$ cat config.mk
export PLATFORM = asap7
export DESIGN_NAME = boot_copier
export DESIGN_NICKNAME = d
export VERILOG_FILES = /design/src/rtl/hb_pkg.sv /design/src/rtl/hb_boot_counter.sv /design/src/rtl/boot_copier.sv
export SDC_FILE = /design/constraint.sdc
export NUM_CORES = 1
export LEC_CHECK = 0
export BUFFER_PORTS_ARGS = -buffer_cell BUFx2_ASAP7_75t_R
export CAP_MARGIN = 5
export CORE_UTILIZATION = 37
export CORNER = TC
export CTS_CLUSTER_SIZE = 25
export DETAILED_ROUTE_END_ITERATION = 8
export GPL_ROUTABILITY_DRIVEN = 1
export HOLD_SLACK_MARGIN = 8.0
export PLACE_DENSITY_LB_ADDON = 0.12
export RECOVER_POWER = 100
export SETUP_SLACK_MARGIN = 5.0
export SLEW_MARGIN = 20
export SYNTH_ARGS = -nofsm -noshare
export SYNTH_HDL_FRONTEND = slang
export SYNTH_SLANG_ARGS = --single-unit
export TNS_END_PERCENT = 50
$ cat constraint.sdc
# times in ps, capacitances in fF
create_clock -name clk -period 329 [get_ports clk]
set_clock_uncertainty 10 [all_clocks]
set_input_delay 16.45 -clock clk [delete_from_list [all_inputs] [get_ports clk]]
set_output_delay 16.45 -clock clk [all_outputs]
set_load 10 [all_outputs]
$ cat src/rtl/hb_pkg.sv
// Shared definitions for the boot copier: FSM state encoding and default widths.
package hb_pkg;

  localparam int HB_DATA_W = 8;
  localparam int HB_ADDR_W = 12;

  typedef enum logic [2:0] {
    IDLE,
    READ,
    WAIT,
    WRITE,
    DONE
  } bl_state_t;

endpackage

$ cat src/rtl/hb_boot_counter.sv
// Word index counter plus ROM latency sub-counter for the boot copier.
module hb_boot_counter
  import hb_pkg::*;
#(
  parameter int ADDR_W  = HB_ADDR_W,
  parameter int LEN     = 4096,
  parameter int ROM_LAT = 1
) (
  input  logic              clk,
  input  logic              rst,
  input  logic              idx_clr_i,
  input  logic              idx_inc_i,
  input  logic              lat_clr_i,
  input  logic              lat_inc_i,
  output logic [ADDR_W-1:0] idx_o,
  output logic [ADDR_W-1:0] idx_next_o,
  output logic              idx_last_o,
  output logic              lat_last_o
);

  // Terminal index is LEN-1, so LEN = 2**ADDR_W stops on all-ones rather than on wrap.
  localparam logic [ADDR_W-1:0] IDX_LAST = ADDR_W'(LEN - 1);
  localparam logic [1:0]        LAT_LAST = 2'(ROM_LAT - 1);

  logic [ADDR_W-1:0] idx_q, idx_d;
  logic [1:0]        lat_q, lat_d;

  always_comb begin
    idx_d = idx_q;
    if (idx_clr_i) begin
      idx_d = '0;
    end else if (idx_inc_i) begin
      idx_d = idx_q + ADDR_W'(1);
    end
  end

  always_comb begin
    lat_d = lat_q;
    if (lat_clr_i) begin
      lat_d = 2'd0;
    end else if (lat_inc_i) begin
      lat_d = lat_q + 2'd1;
    end
  end

  always_ff @(posedge clk) begin
    if (rst) begin
      idx_q <= '0;
      lat_q <= 2'd0;
    end else begin
      idx_q <= idx_d;
      lat_q <= lat_d;
    end
  end

  assign idx_o      = idx_q;
  assign idx_next_o = idx_d;
  assign idx_last_o = (idx_q == IDX_LAST);
  assign lat_last_o = (lat_q == LAT_LAST);

endmodule

$ cat src/rtl/boot_copier.sv
// Boot copier: moves LEN words from ROM to RAM at RAM_BASE, keeps a running
// checksum of accepted words and raises done to release the CPU.
module boot_copier
  import hb_pkg::*;
#(
  parameter int DATA_W    = HB_DATA_W,
  parameter int ADDR_W    = HB_ADDR_W,
  parameter int LEN       = 4096,
  parameter int RAM_BASE  = 0,
  parameter int ROM_LAT   = 1,
  parameter int AUTO_BOOT = 1
) (
  input  logic              clk,
  input  logic              rst,
  input  logic              start,
  output logic [ADDR_W-1:0] rom_addr,
  output logic              rom_rd,
  input  logic [DATA_W-1:0] rom_data,
  output logic [ADDR_W-1:0] ram_addr,
  output logic [DATA_W-1:0] ram_wdata,
  output logic              ram_we,
  input  logic              ram_ready,
  output logic              active,
  output logic              done,
  output logic [DATA_W-1:0] checksum
);

  localparam logic [ADDR_W-1:0] BASE = ADDR_W'(RAM_BASE);

  bl_state_t         state_q;
  logic [ADDR_W-1:0] rom_addr_q;
  logic              rom_rd_q;
  logic [ADDR_W-1:0] ram_addr_q;
  logic [DATA_W-1:0] ram_wdata_q;
  logic              ram_we_q;
  logic              active_q;
  logic              done_q;
  logic [DATA_W-1:0] checksum_q;

  logic [ADDR_W-1:0] idx;
  logic [ADDR_W-1:0] idx_next;
  logic              idx_last;
  logic              lat_last;
  logic              idx_clr;
  logic              idx_inc;
  logic              accept;

  assign accept  = (state_q == WRITE) && ram_ready;
  assign idx_clr = (state_q == DONE) && start;
  assign idx_inc = accept && !idx_last;

  hb_boot_counter #(
    .ADDR_W (ADDR_W),
    .LEN    (LEN),
    .ROM_LAT(ROM_LAT)
  ) u_counter (
    .clk       (clk),
    .rst       (rst),
    .idx_clr_i (idx_clr),
    .idx_inc_i (idx_inc),
    .lat_clr_i (state_q == READ),
    .lat_inc_i (state_q == WAIT),
    .idx_o     (idx),
    .idx_next_o(idx_next),
    .idx_last_o(idx_last),
    .lat_last_o(lat_last)
  );

  // Every entry into READ loads rom_addr from the counter's next value, so the
  // address lines up with the index the counter holds during that READ cycle.
  always_ff @(posedge clk) begin
    if (rst) begin
      state_q     <= IDLE;
      rom_addr_q  <= '0;
      rom_rd_q    <= 1'b0;
      ram_addr_q  <= '0;
      ram_wdata_q <= '0;
      ram_we_q    <= 1'b0;
      active_q    <= 1'b0;
      done_q      <= 1'b0;
      checksum_q  <= '0;
    end else begin
      case (state_q)
        IDLE: begin
          if ((AUTO_BOOT != 0) || start) begin
            state_q    <= READ;
            rom_rd_q   <= 1'b1;
            rom_addr_q <= idx_next;
            active_q   <= 1'b1;
          end
        end
        READ: begin
          state_q  <= WAIT;
          rom_rd_q <= 1'b0;
        end
        WAIT: begin
          if (lat_last) begin
            state_q     <= WRITE;
            ram_wdata_q <= rom_data;
            ram_addr_q  <= BASE + idx;
            ram_we_q    <= 1'b1;
          end
        end
        WRITE: begin
          if (ram_ready) begin
            ram_we_q   <= 1'b0;
            checksum_q <= checksum_q + ram_wdata_q;
            if (idx_last) begin
              state_q  <= DONE;
              done_q   <= 1'b1;
              active_q <= 1'b0;
            end else begin
              state_q    <= READ;
              rom_rd_q   <= 1'b1;
              rom_addr_q <= idx_next;
            end
          end
        end
        DONE: begin
          if (start) begin
            state_q    <= READ;
            done_q     <= 1'b0;
            active_q   <= 1'b1;
            rom_rd_q   <= 1'b1;
            rom_addr_q <= idx_next;
            checksum_q <= '0;
          end
        end
        default: state_q <= IDLE;
      endcase
    end
  end

  assign rom_addr  = rom_addr_q;
  assign rom_rd    = rom_rd_q;
  assign ram_addr  = ram_addr_q;
  assign ram_wdata = ram_wdata_q;
  assign ram_we    = ram_we_q;
  assign active    = active_q;
  assign done      = done_q;
  assign checksum  = checksum_q;

endmodule

# Word level (Yosys, flattened, before mapping)
# Cells that the tools add are included.
# classes
n_addsub,3
n_mul,0
n_div,0
magnitude_cmp,0
n_eq_ne,10
shift,0
n_mux,28
bitwise_logic,0
n_reduce_logical,19
# op_table
cell,count
$mux 12,5
$pmux 12 s3,1
$mux 8,2
$pmux 8 s2,1
$reduce_and 4->1,4
$pmux 3 s5,1
$add 12x1->12 const B,1
$eq 12x12->1 const B,1
$mux 3,4
$mux 1,10
$ne 2x2->1 const B,5
$reduce_and 3->1,3
$add 8x8->8,1
$eq 3x2->1 const B,2
$pmux 1 s2,2
$pmux 1 s4,1
$reduce_bool 2->1,2
$reduce_bool 4->1,1
$eq 3x1->1 const B,1
$eq 3x3->1 const B,1
$logic_and 1x1->1,3
$logic_not 3->1,1
$pmux 1 s3,1
$reduce_bool 3->1,1
other kinds (5),5
# word_totals
reg_bits,61
latchBits,0
ramBits,0
mem_bits_ro,0
out_inout_bits,44
elab_cells,71
mem_count,0

# Longest topological paths before layout
# Gate-level depths: netlist of the first run.
# logic_depth
ltp_word,8
mapped_depth,8
depth_no_buf,8

# Hierarchy
# Synthesis of the first run repeated with hierarchy kept, for this count alone.
# hier_totals
cells_unflattened,390
area_unflattened_um2,48.639
# modules_own_cells
module,n_inst,cells_per_inst,area_each_um2,seq_area_each_um2
boot_copier,1,288,36.246,13.705
hb_boot_counter,1,102,12.393,4.082

# Worst setup path before layout of the first run
# Ideal clock, no wire load.
# synth_path
kind,flip-flop to flip-flop
start,"reg checksum_q[1], in the netlist checksum[1]"
end,"reg checksum_q[6], in the netlist checksum[6]"
setup_time_ps,20.0
arrival_ps,356.1
slack_ps,-57.2
stages_incl_launch_ff,9
cell_sequence,DFFHQNx1 -> INVx1 -> FAx1 -> MAJx2 -> MAJx2 -> OA211x2 -> OR3x1 -> AOI211x1 -> OA31x2
# synth_via
elab_chain_cells,3
# synth_lines
item,line_no,rtl
start: declaration,boot_copier.sv:38,logic [DATA_W-1:0] checksum_q;
start signal: assignment,boot_copier.sv:107,checksum_q <= checksum_q + ram_wdata_q;
$add 8x8->8,boot_copier.sv:107,
$mux 8,boot_copier.sv:105,if (ram_ready) begin
$pmux 8 s2,boot_copier.sv:83,case (state_q)
# Every way passes these cells. The select of a mux whose other input is x is not followed.
# A chain may end at the register's enable or synchronous reset.

# Final worst setup path of the first run
# layout_path
start,"reg ram_wdata_q[1], in the netlist ram_wdata[1]"
end,"reg checksum_q[6], in the netlist checksum[6]"
# layout_via
elab_chain_cells,3
# layout_lines
item,line_no,rtl
start: declaration,boot_copier.sv:34,logic [DATA_W-1:0] ram_wdata_q;
start signal: assignment,boot_copier.sv:99,ram_wdata_q <= rom_data;
$add 8x8->8,boot_copier.sv:107,
$mux 8,boot_copier.sv:105,
$pmux 8 s2,boot_copier.sv:83,
# Every way passes these cells. The select of a mux whose other input is x is not followed.

==> results of run 1 <==
==> power by group <==
part	total [W]	internal (W)	switching (W)	leakage (nW)
clock	0.000168	0.0000929	0.0000751	2.13
sequential	0.000251	0.000241	0.0000102	13.5
combinational	0.000142	0.0000503	0.0000921	38.7
==> worst max-delay path by stage <==
stage,slack (ps),end,start,cells after the start
floorplan,-8,checksum[6],checksum[1],8
global placement,17,checksum[6],checksum[0],8
detailed placement,14,checksum[6],checksum[0],8
CTS,17,checksum[6],checksum[0],8
global route,4,checksum[6],ram_wdata[1],8
finish,12,checksum[6],ram_wdata[1],8
==> critical path, stage by stage, from the launching register on <==
cell	delay, ps
DFFHQNx1	57
INVx1	25
FAx1	28
MAJx2	35
MAJx2	29
OA211x2	39
OR3x1	34
AOI211x1	19
OA31x2	29
==> kinds of logic (layout without fill, tap and decap cells) <==
kind of cell | after synthesis | after routing | share of synthesized area, %
AOI/OAI and AO/OA | 77 | 77 | 19.30
xor gates and xnor gates | 11 | 11 | 3.930
adders and majority gates | 7 | 7 | 2.191
buffers and inverters | 78 | 171 | 8.924
DFF | 61 | 61 | 39.30
and+or+nand+nor | 130 | 130 | 26.35
==> cells in the final DEF, fill, tap and decap left out, types with 14 or more instances in the layout <==
cell type	Yosys	final
BUFx3	3	21
DFFHQNx1	61	61
OA211x2	27	27
AND2x2	20	20
NAND2x1	26	27
NOR2x1	18	18
BUFx2	13	77
OA21x2	14	14
OR3x1	19	19
INVx1	60	59
==> cells in the mapped netlist (all sizes together) (3+ instances only) <==
cell	number
OAI21	4
OR4	7
OA211	27
OA21	14
MAJ	6
OR3	19
BUF	17
OR5	3
NAND2	27
XOR2	6
INV	61
AOI21	7
AND3	15
AO21	13
OR2	13
AND2	20
NOR2	18
DFFHQN	61
AO32	5
AND4	5
XNOR2	5
==> flip-flops by register name, summed over array words and instances (netlist names), 2 cells and up <==
signal / count
ram_addr: 12
rom_addr: 12
u_counter.idx_o: 12
checksum: 8
ram_wdata: 8
state_q: 3
u_counter.lat_q: 2
==> per-layer routing <==
metal	share of wire [%]	routed length, um	up-vias	track usage (%)
M4	7.1	66	50	2.286
M1	-	-	1391	-
M7	0	0	-	0
M5	4.8	45	0	3.172
M2	44	406	1847	16.62
M3	44	410	140	12.59
M6	0	0	0	0
==> metrics by stage <==
stage / setup WS, ps / setup TNS, ps / utilization, %
floorplan: -8.423 / -8.423 / -
global placement: 17.45 / 0 / 44.30
detailed placement: 13.73 / 0 / 44.30
CTS: 16.75 / 0 / 46.57
global route: 4.278 / 0 / 46.37
finish: 12.45 / 0 / 46.37
==> what timing repair did <==
item / in CTS / in global routing
hold buffers: 14 / 0
endpoints found under the setup margin: 0 / 0
hold endpoints to repair: 24 / 0
==> cell type report <==
cell class	instances	area, um^2	area share [%]
clock buffers	14	1.677	3.039
repair buffers	96	7.305	13.24
flip-flops and latches	61	17.79	32.24
inverters	61	2.712	4.915
well taps	80	2.333	4.228
multi-input cells	225	23.36	42.34
==> key figures, run 1 <==
Floorplanning
  • Die Area: between 150 and 200 um^2
  • Starting Density: between 30% and 40%
  • Die W: between 10 and 15 um
  • Core area: 119.0 um^2
  • Top-level I/O count: 56
  • Die Y: ~13 um
  • Placement Rows: 40

Critical path
  • Reg-to-Reg End: checksum[6]
  • Worst r2r path cells: 8
  • Critical Path Source Type: flop
  • CP max FO: 3
  • Data arrival time of the critical path: 356 ps
  • Reg2reg start: ram_wdata[1]
  • Critical Path RT: ~370 ps
  • Worst R2R Setup Slack: ~12 ps
  • Crit path kind: flop to flop
  • Crit end category: flop

Clock network
  • Setup bufs post-CTS: 0
  • CTS sink cnt: just over 60
  • CTS tree: done
  • Reg clk slew, reported paths: ~19 ps
  • Clock Latency Late Sink: between 60 and 70 ps
  • Longest Clk Path Bufs: 2
  • Clk Tree Root Cell: BUFx4
  • Total CTS buffers: 9
  • H-Tree Depth: 3
  • Resized cells post-CTS: 0

Detailed routing
  • Iter 0 DRT Violations: 87
  • DR DRC count: 0
  • Drt total wl: between 900 and 1000 um
  • Antenna viol nets, final: 0
  • Routed length per instance: 1.728 um
  • Vias per std cell: approximately 6.4
  • Routed vias: around 3400
  • Drt pass-1 iters: 2

Outcome
  • Status: finished clean

Cells and area
  • # fillers: ~640
  • Layout area overhead: 21.91%
  • Total Nets Final: around 470
  • Number of diodes: 0
  • Share of cells above drive strength 1: about 46%
  • Final Instance Count excl. Fillers: around 540
  • Cell area after layout: between 50 and 60 um^2

STA
  • Final worst path period share: between 90% and 100%
  • Hold WS: ~13 ps
  • Endpoints failing hold: 0
  • Fmax: roughly 3.2 GHz
  • Max-slew violation total from the final report: 0
  • Max_slew headroom: ~70%
  • Minimum clock period: between 300 and 400 ps
  • RSZ-0062 raised after global routing: false
  • Setup violations, final: 0
  • Slew @ Worst Pin: around 95 ps

Min path
  • Tightest Hold Check Type: input pin to flop
  • HP Start: ram_ready
  • Hold Path Cell Cnt: 4
  • End of the worst hold path: checksum[1]

Place
  • GPL Wtd Cong: roughly 0.53
  • Post-DP Area: between 50 and 60 um^2
  • Hpwl dp: ~680 um
  • Post-Place Cells: about 500
  • Port Buf Inserts: 55

Logic synthesis
  • Syn. warnings: 1
  • Fraction of registers with async set/reset: 0%
  • Avg Inst Size Synth: between 0.1 and 0.15 um^2
  • Synth unique cells: 39
  • Syn Nets: roughly 380
  • Yosys top cell by area: DFFHQNx1
  • Top cell type's share of synthesized area: 39.30%
  • Mapped Cells: ~360
  • Mapped Area: roughly 45 um^2
  • Seq/Total Area, Yosys: 39.30%
  • Synthesized flop and latch total: 61
  • Synth Flop Type: DFFHQNx1
  • Largest cells by area after synthesis: DFFHQNx1 (39%), OA211x2 (7.0%), INVx1 (5.8%), NAND2x1 (5.0%), AND2x2 (3.9%)

Power and ir drop
  • Overall power: around 0.00056 W
  • Power Dens Cells: 10180 nW/um^2
  • Peak VDD IR: about 4.4 mV
  • LEAKAGE: approximately 54 nW

Global routing
  • Gr usage total: 7.029%
  • GRT Residual Overflow: 0
  • Global-route wire length before repair: between 1500 and 2000 um
  • Pin count of the biggest net entering global routing: 43
  • Vias in the first global route: approximately 3200

Run
  • Number of max-cap violations: 0
Power figures use the tool's default switching activity.
==> inputs of run 2 (changes only) <==
--- a/config.mk
+++ b/config.mk
@@ -5,6 +5,7 @@
 export SDC_FILE = /design/constraint.sdc
 export NUM_CORES = 1
 export LEC_CHECK = 0
+export ABC_AREA = 1
 export BUFFER_PORTS_ARGS = -buffer_cell BUFx2_ASAP7_75t_R
 export CAP_MARGIN = 5
 export CORE_UTILIZATION = 37
@@ -19,5 +20,7 @@
 export SLEW_MARGIN = 20
 export SYNTH_ARGS = -nofsm -noshare
 export SYNTH_HDL_FRONTEND = slang
+export SYNTH_HIERARCHICAL = 1
+export SYNTH_MINIMUM_KEEP_SIZE = 0
 export SYNTH_SLANG_ARGS = --single-unit
 export TNS_END_PERCENT = 50
==> run 2 against run 1 <==
  * Combinational power increased to 3.3 times the previous value
  * Power increased by 76%
  * Synthesized cell count increased by 13%
  * Sequential power increased by 39%
  * Setup slack got worse by 9.1 ps
  * Sequential share of layout area decreased by 4.0 points
  * Global-route usage decreased by 0.29 points
  * Non-clock buffer count increased by 33
  * Worst hold slack improved by 6.2 ps
==> key figures, run 2 <==
Clock network
  • CTS tree: done
  • Total CTS buffers: 9 (unchanged)
  • Clk Tree Root Cell: BUFx4
  • Longest Clk Path Bufs: 2 (unchanged)
  • CTS sink cnt: 61 (unchanged)
  • H-Tree Depth: 3 (unchanged)
  • Reg clk slew, reported paths: 20 ps (about the same)
  • Clock Latency Late Sink: 61 ps (about the same)

Global routing
  • Routing usage on M2: 14.65% (-2.0 points)
  • Vias in the first global route: 3577 (+11%)
  • Gr busiest metal: M2
  • Global-route wire length before repair: 1559 um (+3.1%)
  • GRT Residual Overflow: 0 (unchanged)
  • M3 usage: 13.07% (+0.48 points)
  • Pin count of the biggest net entering global routing: 27 (-37%)
  • Gr usage total: 6.743% (-0.29 points)
  • M4 global-route usage: 2.230% (-0.055 points)

Floorplanning
  • Die Y: 13.63 um (+4.4%)
  • Placement Rows: 42 (+5.0%)
  • Top-level I/O count: 56 (unchanged)
  • Die W: 13.63 um (+4.4%)
  • Starting Density: 38.22% (+0.18 points)
  • Die Area: 185.9 um^2 (+9.0%)
  • Core area: 131.0 um^2 (+10%)

Logic synthesis
  • Syn Nets: 423 (+12%)
  • Most frequent cell after synthesis: INVx1
  • Mapped Cells: 410 (+13%)
  • Syn. warnings: 33 (+32)
  • Fraction of registers with async set/reset: 0% (unchanged)
  • Seq/Total Area, Yosys: 35.52% (-3.8 points)
  • Synth unique cells: 35 (-10%)
  • Synthesized flop and latch total: 61 (unchanged)
  • Largest cells by area after synthesis: DFFHQNx1 (36%), NAND2x1 (9.8%), AOI21x1 (7.5%), INVx1 (6.5%), NOR2x1 (5.4%)
  • Yosys top cell by area: DFFHQNx1
  • Top cell type's share of synthesized area: 35.52% (-3.8 points)
  • Mapped Area: 50.08 um^2 (+11%)
  • Avg Inst Size Synth: 0.1222 um^2 (-1.8%)
  • Commonest cells in the synthesized netlist: INVx1 (74), DFFHQNx1 (61), NAND2x1 (56)
  • Synth Flop Type: DFFHQNx1

Power and ir drop
  • LEAKAGE: 62.36 nW (+15%)
  • Power Dens Cells: 15710 nW/um^2 (+54%)
  • Overall power: 0.0009909 W (+76%)
  • Peak VDD IR: 4.300 mV (-2.0%)

STA
  • Final worst path period share: 98.98% (+2.8 points)
  • Fmax: 3.071 GHz (-2.8%)
  • Setup violations, final: 0 (unchanged)
  • Minimum clock period: 325.6 ps (+9.085 ps)
  • Slew @ Worst Pin: 167.8 ps (+73.14 ps)
  • Endpoints failing hold: 0 (unchanged)
  • TNS Setup: 0 ps (unchanged)
  • RSZ-0062 raised after global routing: true
  • Max_slew headroom: 47.57% (-23 points)
  • Max-slew violation total from the final report: 0 (unchanged)

Detailed routing
  • DR DRC count: 0 (unchanged)
  • Iter 0 DRT Violations: 28 (-68%)
  • Routed vias: 3537 (+3.2%)
  • Antenna viol nets, final: 0 (unchanged)
  • Vias per std cell: 5.696 (-11%)
  • Routed length per instance: 1.552 um (-10%)
  • Drt total wl: 964 um (+3.9%)
  • Drt pass-1 iters: 2 (unchanged)

Cells and area
  • Total Nets Final: 547 (+17%)
  • Most frequent cells in the layout: BUFx2 (92), INVx1 (73), DFFHQNx1 (61)
  • # fillers: 740 (+15%)
  • Final Instance Count excl. Fillers: 621 (+16%)
  • Most common cell after layout, fill and taps aside: BUFx2
  • Layout area overhead: 25.94%
  • Cell area after layout: 63.07 um^2 (+14%)
  • Number of diodes: 0 (unchanged)
  • Share of cells above drive strength 1: 43.02% (-2.7 points)

Run
  • Number of max-cap violations: 0 (unchanged)

Place
  • Post-DP Area: 58.70 um^2 (+11%)
  • Post-Place Cells: 571 (+12%)
  • GPL Wtd Cong: 0.5105 (-3.8%)
  • Port Buf Inserts: 55 (unchanged)
  • Hpwl dp: 727.6 um (+7.3%)

Critical path
  • CP cell instances: NOR2x1, AND2x2, AND5x2, INVx2, AND3x4, NAND3x2, NOR2x2, BUFx3, AOI21x1, NOR2x1, OA21x2
  • CP max FO: 8 (+5)
  • Crit end category: flop
  • Critical Path Source Type: flop
  • Max stage delay on crit path: 57 ps (about the same)
  • Crit path kind: flop to flop
  • Critical Path RT: 376 ps (+7 ps)
  • CP most frequent cell: NOR2x1
  • Data arrival time of the critical path: 373 ps (+16 ps)
  • CP max stage cell: DFFHQNx1

Outcome
  • Status: finished clean

Min path
  • Tightest Hold Check Type: input pin to flop
[run 2: cell count changes after synthesis, moves of 11 or more]
| cell | delta |
|---|---|
| NAND2x1 | +30 |
| OR2x2 | -11 |
| INVx1 | +14 |
| OR3x1 | -17 |
| NOR2x1 | +13 |
| AOI21x1 | +25 |
[run 2: layout make-up]
cell class | instances | area, um^2 | share of cell area (%)
Multi-Input combinational cell | 252 | 27.26 | 43.23
Sequential cell | 61 | 17.79 | 28.20
Timing Repair Buffer | 129 | 10.21 | 16.18
Inverter | 81 | 3.689 | 5.848
Tap cell | 84 | 2.449 | 3.883
Clock buffer | 14 | 1.677 | 2.658
[run 2: per-stage QoR]
stage	utilization [%]	hold slack, ps	setup WS (ps)
after detailed placement	44.79	42.40	-8.004
after global routing	48.13	16.76	-7.251
after floorplan	-	21.70	-32.31
final	48.13	19.16	3.368
after CTS	48.12	15.65	3.037
after global placement	44.79	42.37	-4.218
[run 2: kinds of logic (layout without fill, tap and decap cells)]
group	after synthesis	in the layout	share of synthesized area, %
simple gates	142	142	28.24
buf+inv	97	224	10.89
compound gates	102	102	22.71
flops	61	61	35.52
xor+xnor	7	7	2.242
fa+ha+maj	1	1	0.4076
[run 2: critical path: cells and delay by family (launching register included)]
kind / cells / cell delay [ps]
buffers and inverters: 2 / 37
AO/OA/AOI/OAI: 2 / 41
flip-flops: 1 / 57
AND/OR/NAND/NOR: 7 / 174
[run 2: timing repair]
| item | 4_1_cts | 5_1_grt |
|---|---|---|
| hold buffers | 32 | 0 |
| gates resized for setup | 0 | 3 |
| setup buffers | 4 | 0 |
| endpoints found under the hold margin | 19 | 0 |
| pin swaps | 10 | 7 |
| endpoints found under the setup margin | 9 | 13 |
[run 2: path summary, 6_finish.rpt]
check | from | end | slack [ps] | cells after the start
setup / recovery | u_counter/idx_o[5] | rom_addr[9] | 3 | 11
hold / removal | rst | ram_we | 19 | 5
hold reg to reg | done | done | 54 | 1
setup reg to reg | u_counter/idx_o[5] | rom_addr[9] | 3 | 11
[run 2: routing by layer]
| metal | share of wire, % | wire length (um) |
|---|---|---|
| M6 | 0 | 0 |
| M5 | 3.8 | 37 |
| M3 | 46 | 448 |
| M7 | 0 | 0 |
| M2 | 43 | 417 |
| M4 | 6.3 | 61 |
[run 2: report_power, final]
| group | leakage [nW] | internal (W) | switching (W) |
|---|---|---|---|
| combinational | 46.7 | 0.000167 | 0.000306 |
| clock | 2.13 | 0.0000929 | 0.0000760 |
| sequential | 13.5 | 0.000306 | 0.0000433 |
==> inputs of run 3 (changes only) <==
--- a/config.mk
+++ b/config.mk
@@ -6,7 +6,7 @@
 export NUM_CORES = 1
 export LEC_CHECK = 0
 export ABC_AREA = 1
-export BUFFER_PORTS_ARGS = -buffer_cell BUFx2_ASAP7_75t_R
+export BUFFER_PORTS_ARGS = -buffer_cell BUFx4_ASAP7_75t_R
 export CAP_MARGIN = 5
 export CORE_UTILIZATION = 37
 export CORNER = TC
==> run 3 against run 2 <==
  * The flow now finishes with violations (setup timing)
  * Critical endpoint is now rom_addr[7]
  * Setup slack worse by 6.4 ps
  * First-iteration DRC count is 140% higher
  * Cell count is 0.97% lower
  * Count of clock-buffer cells in the layout is 1 higher
==> key figures, run 3 (synthesis gave the netlist of run 2 again) <==
Critical path
  • Reg-to-Reg End: rom_addr[7]
  • CP most frequent cell: NOR2x2
  • CP cell instances: NOR2x1, AND2x2, AND5x2, INVx2, AND3x4, NAND3x2, NOR2x2, BUFx3, OAI21x1, NOR2x2, OA21x2
  • CP top delay family: simple AND/OR/NAND/NOR gates
  • Crit end category: flop
  • Data arrival time of the critical path: 380 ps (+7 ps)
  • CP Buf/Inv Count: 2 (unchanged)
  • Max stage delay on crit path: 57 ps (about the same)
  • Critical Path RT: 377 ps (about the same)
  • Worst r2r path cells: 11 (unchanged)
  • CP max stage cell: DFFHQNx1
  • Crit path kind: flop to flop
  • CP max FO: 8 (unchanged)
  • Worst R2R Setup Slack: -3 ps (-6 ps)
  • Critical Path Source Type: flop
  • Reg2reg start: u_counter/idx_o[5]

Place
  • Place WS: -14.96 ps (-6.960 ps)
  • Port Buf Inserts: 55 (unchanged)
  • Post-DP Area: 60.33 um^2 (+2.8%)
  • Hpwl dp: 728.2 um (about the same)
  • GPL Wtd Cong: 0.5100 (about the same)

Detailed routing
  • DR DRC count: 0 (unchanged)
  • Antenna viol nets, final: 0 (unchanged)
  • Vias per std cell: 5.696 (about the same)
  • Drt pass-1 iters: 3 (+1)
  • Wl on M2: 426 um (+2.2%)
  • Routed length per instance: 1.571 um (+1.2%)
  • Drt total wl: 966 um (+0.21%)
  • Iter 0 DRT Violations: 68 (+140%)
  • Routed vias: 3503 (-0.96%)
  • M3 Wirelength: 442 um (-1.3%)
  • Routed wl M4: 62 um (+1.6%)

Clock network
  • H-Tree Depth: 3 (unchanged)
  • CTS sink cnt: 61 (unchanged)
  • Longest Clk Path Bufs: 2 (unchanged)
  • CTS tree: done
  • Reg clk slew, reported paths: 20 ps (about the same)
  • Clock Latency Late Sink: 62 ps (about the same)
  • Total CTS buffers: 9 (unchanged)
  • Clk Tree Root Cell: BUFx4

STA
  • RSZ-0062 raised after global routing: true
  • Minimum clock period: 332.0 ps (+6.377 ps)
  • Final worst path period share: 100.9% (+1.9 points)
  • Final Worst Setup Slack: -3.009 ps (-6.377 ps)
  • Max-slew violation total from the final report: 0 (unchanged)
  • Slew @ Worst Pin: 156.7 ps (-11.09 ps)
  • Fmax: 3.012 GHz (-1.9%)
  • Max_slew headroom: 51.03% (+3.5 points)
  • Setup violations, final: 4 (+4)
  • Endpoints failing hold: 0 (unchanged)

Cells and area
  • Number of diodes: 0 (unchanged)
  • Share of cells above drive strength 1: 42.00% (-1.0 points)
  • # fillers: 762 (+3.0%)
  • Layout area overhead: 25.36%
  • Cell area after layout: 62.78 um^2 (-0.46%)
  • Total Nets Final: 540 (-1.3%)
  • Most common cell after layout, fill and taps aside: INVx1
  • Storage element area: 17.79 um^2 (unchanged)
  • Post-Route Utilization: 47.91% (-0.22 points)
  • Most frequent cells in the layout: INVx1 (73), BUFx2 (72), DFFHQNx1 (61)
  • Multi-input gate area: 27.19 um^2 (-0.27%)

Power and ir drop
  • Overall power: 0.0009823 W (-0.86%)
  • LEAKAGE: 62.01 nW (-0.57%)
  • Peak VDD IR: 4.547 mV (+5.7%)
  • Power Dens Cells: 15650 nW/um^2 (-0.40%)

Min path
  • Hold Path Cell Cnt: 5 (unchanged)
  • HP Start: start
  • End of the worst hold path: state_q[1]
  • Tightest Hold Check Type: input pin to flop

Floorplanning
  • Top-level I/O count: 56 (unchanged)
  • Die W: 13.63 um (unchanged)
  • Placement Rows: 42 (unchanged)
  • Core area: 131.0 um^2 (unchanged)
  • Die Area: 185.9 um^2 (unchanged)
  • Starting Density: 38.22% (unchanged)
  • Die Y: 13.63 um (unchanged)

Run
  • Number of max-cap violations: 0 (unchanged)

Global routing
  • Global-route wire length before repair: 1613 um (+3.5%)
  • Pin count of the biggest net entering global routing: 27 (unchanged)
  • Gr usage total: 6.904% (+0.16 points)
  • GRT Residual Overflow: 0 (unchanged)
  • Vias in the first global route: 3521 (-1.6%)

Outcome
  • Violated checks: setup timing
  • Status: complete, but fails checks
==> run 3: worst max-delay path by stage <==
stage | startpoint | to | cells past startpoint
after floorplan | u_counter/idx_o[1] | rom_addr[11] | 11
after global placement | u_counter/idx_o[1] | rom_addr[11] | 11
after detailed placement | u_counter/idx_o[1] | rom_addr[11] | 11
after CTS | u_counter/idx_o[1] | rom_addr[8] | 11
after global routing | u_counter/idx_o[5] | rom_addr[11] | 11
final | u_counter/idx_o[5] | rom_addr[7] | 11
==> run 3: routing by layer <==
| metal | GRT usage, % | vias to the layer above | part of all wire [%] |
|---|---|---|---|
| M7 | 0 | - | 0 |
| M6 | 0 | 0 | 0 |
| M5 | 2.445 | 0 | 3.5 |
| M4 | 2.974 | 41 | 6.4 |
| M3 | 12.60 | 106 | 46 |
| M2 | 15.90 | 1831 | 44 |
| M1 | - | 1525 | - |
==> run 3: what timing repair did <==
item                                    CTS  global route
pin swaps                                14             4
hold buffers                             23             0
gates resized for setup                   0             5
setup buffers                             3             2
endpoints found under the hold margin    26             0
endpoints found under the setup margin   15            19
==> run 3: metrics by stage <==
stage          hold slack [ps]  TNS (ps)  cells
6_report                 13.09    -5.690    615
5_1_grt                  11.11    -181.9    615
4_1_cts                  11.88    -11.83    613
3_5_place_dp             48.65    -64.72    572
3_3_place_gp             48.33    -35.12    572
2_1_floorplan            21.70    -288.3    410
==> run 3: cell type report <==
cell class | instances | area share, %
Clock buffer | 15 | 2.578
Inverter | 81 | 5.876
Multi-Input combinational cell | 252 | 43.31
Sequential cell | 61 | 28.33
Tap cell | 84 | 3.902
Timing Repair Buffer | 122 | 16.00
==> run 3: worst register-to-register path: stages (launching register included) <==
cell and delay [ps]:
DFFHQNx1 57, NOR2x1 17, AND2x2 24, AND5x2 43, INVx2 10, AND3x4 30, NAND3x2 22, NOR2x2 29
BUFx3 29, OAI21x1 16, NOR2x2 16, OA21x2 25
==> run 3: power breakdown <==
part | leakage (nW) | total (W) | internal (W) | switching, W
clock | 1.93 | 0.000161 | 0.0000841 | 0.0000768
combinational | 46.5 | 0.000474 | 0.000168 | 0.000306
sequential | 13.5 | 0.000348 | 0.000306 | 0.0000415
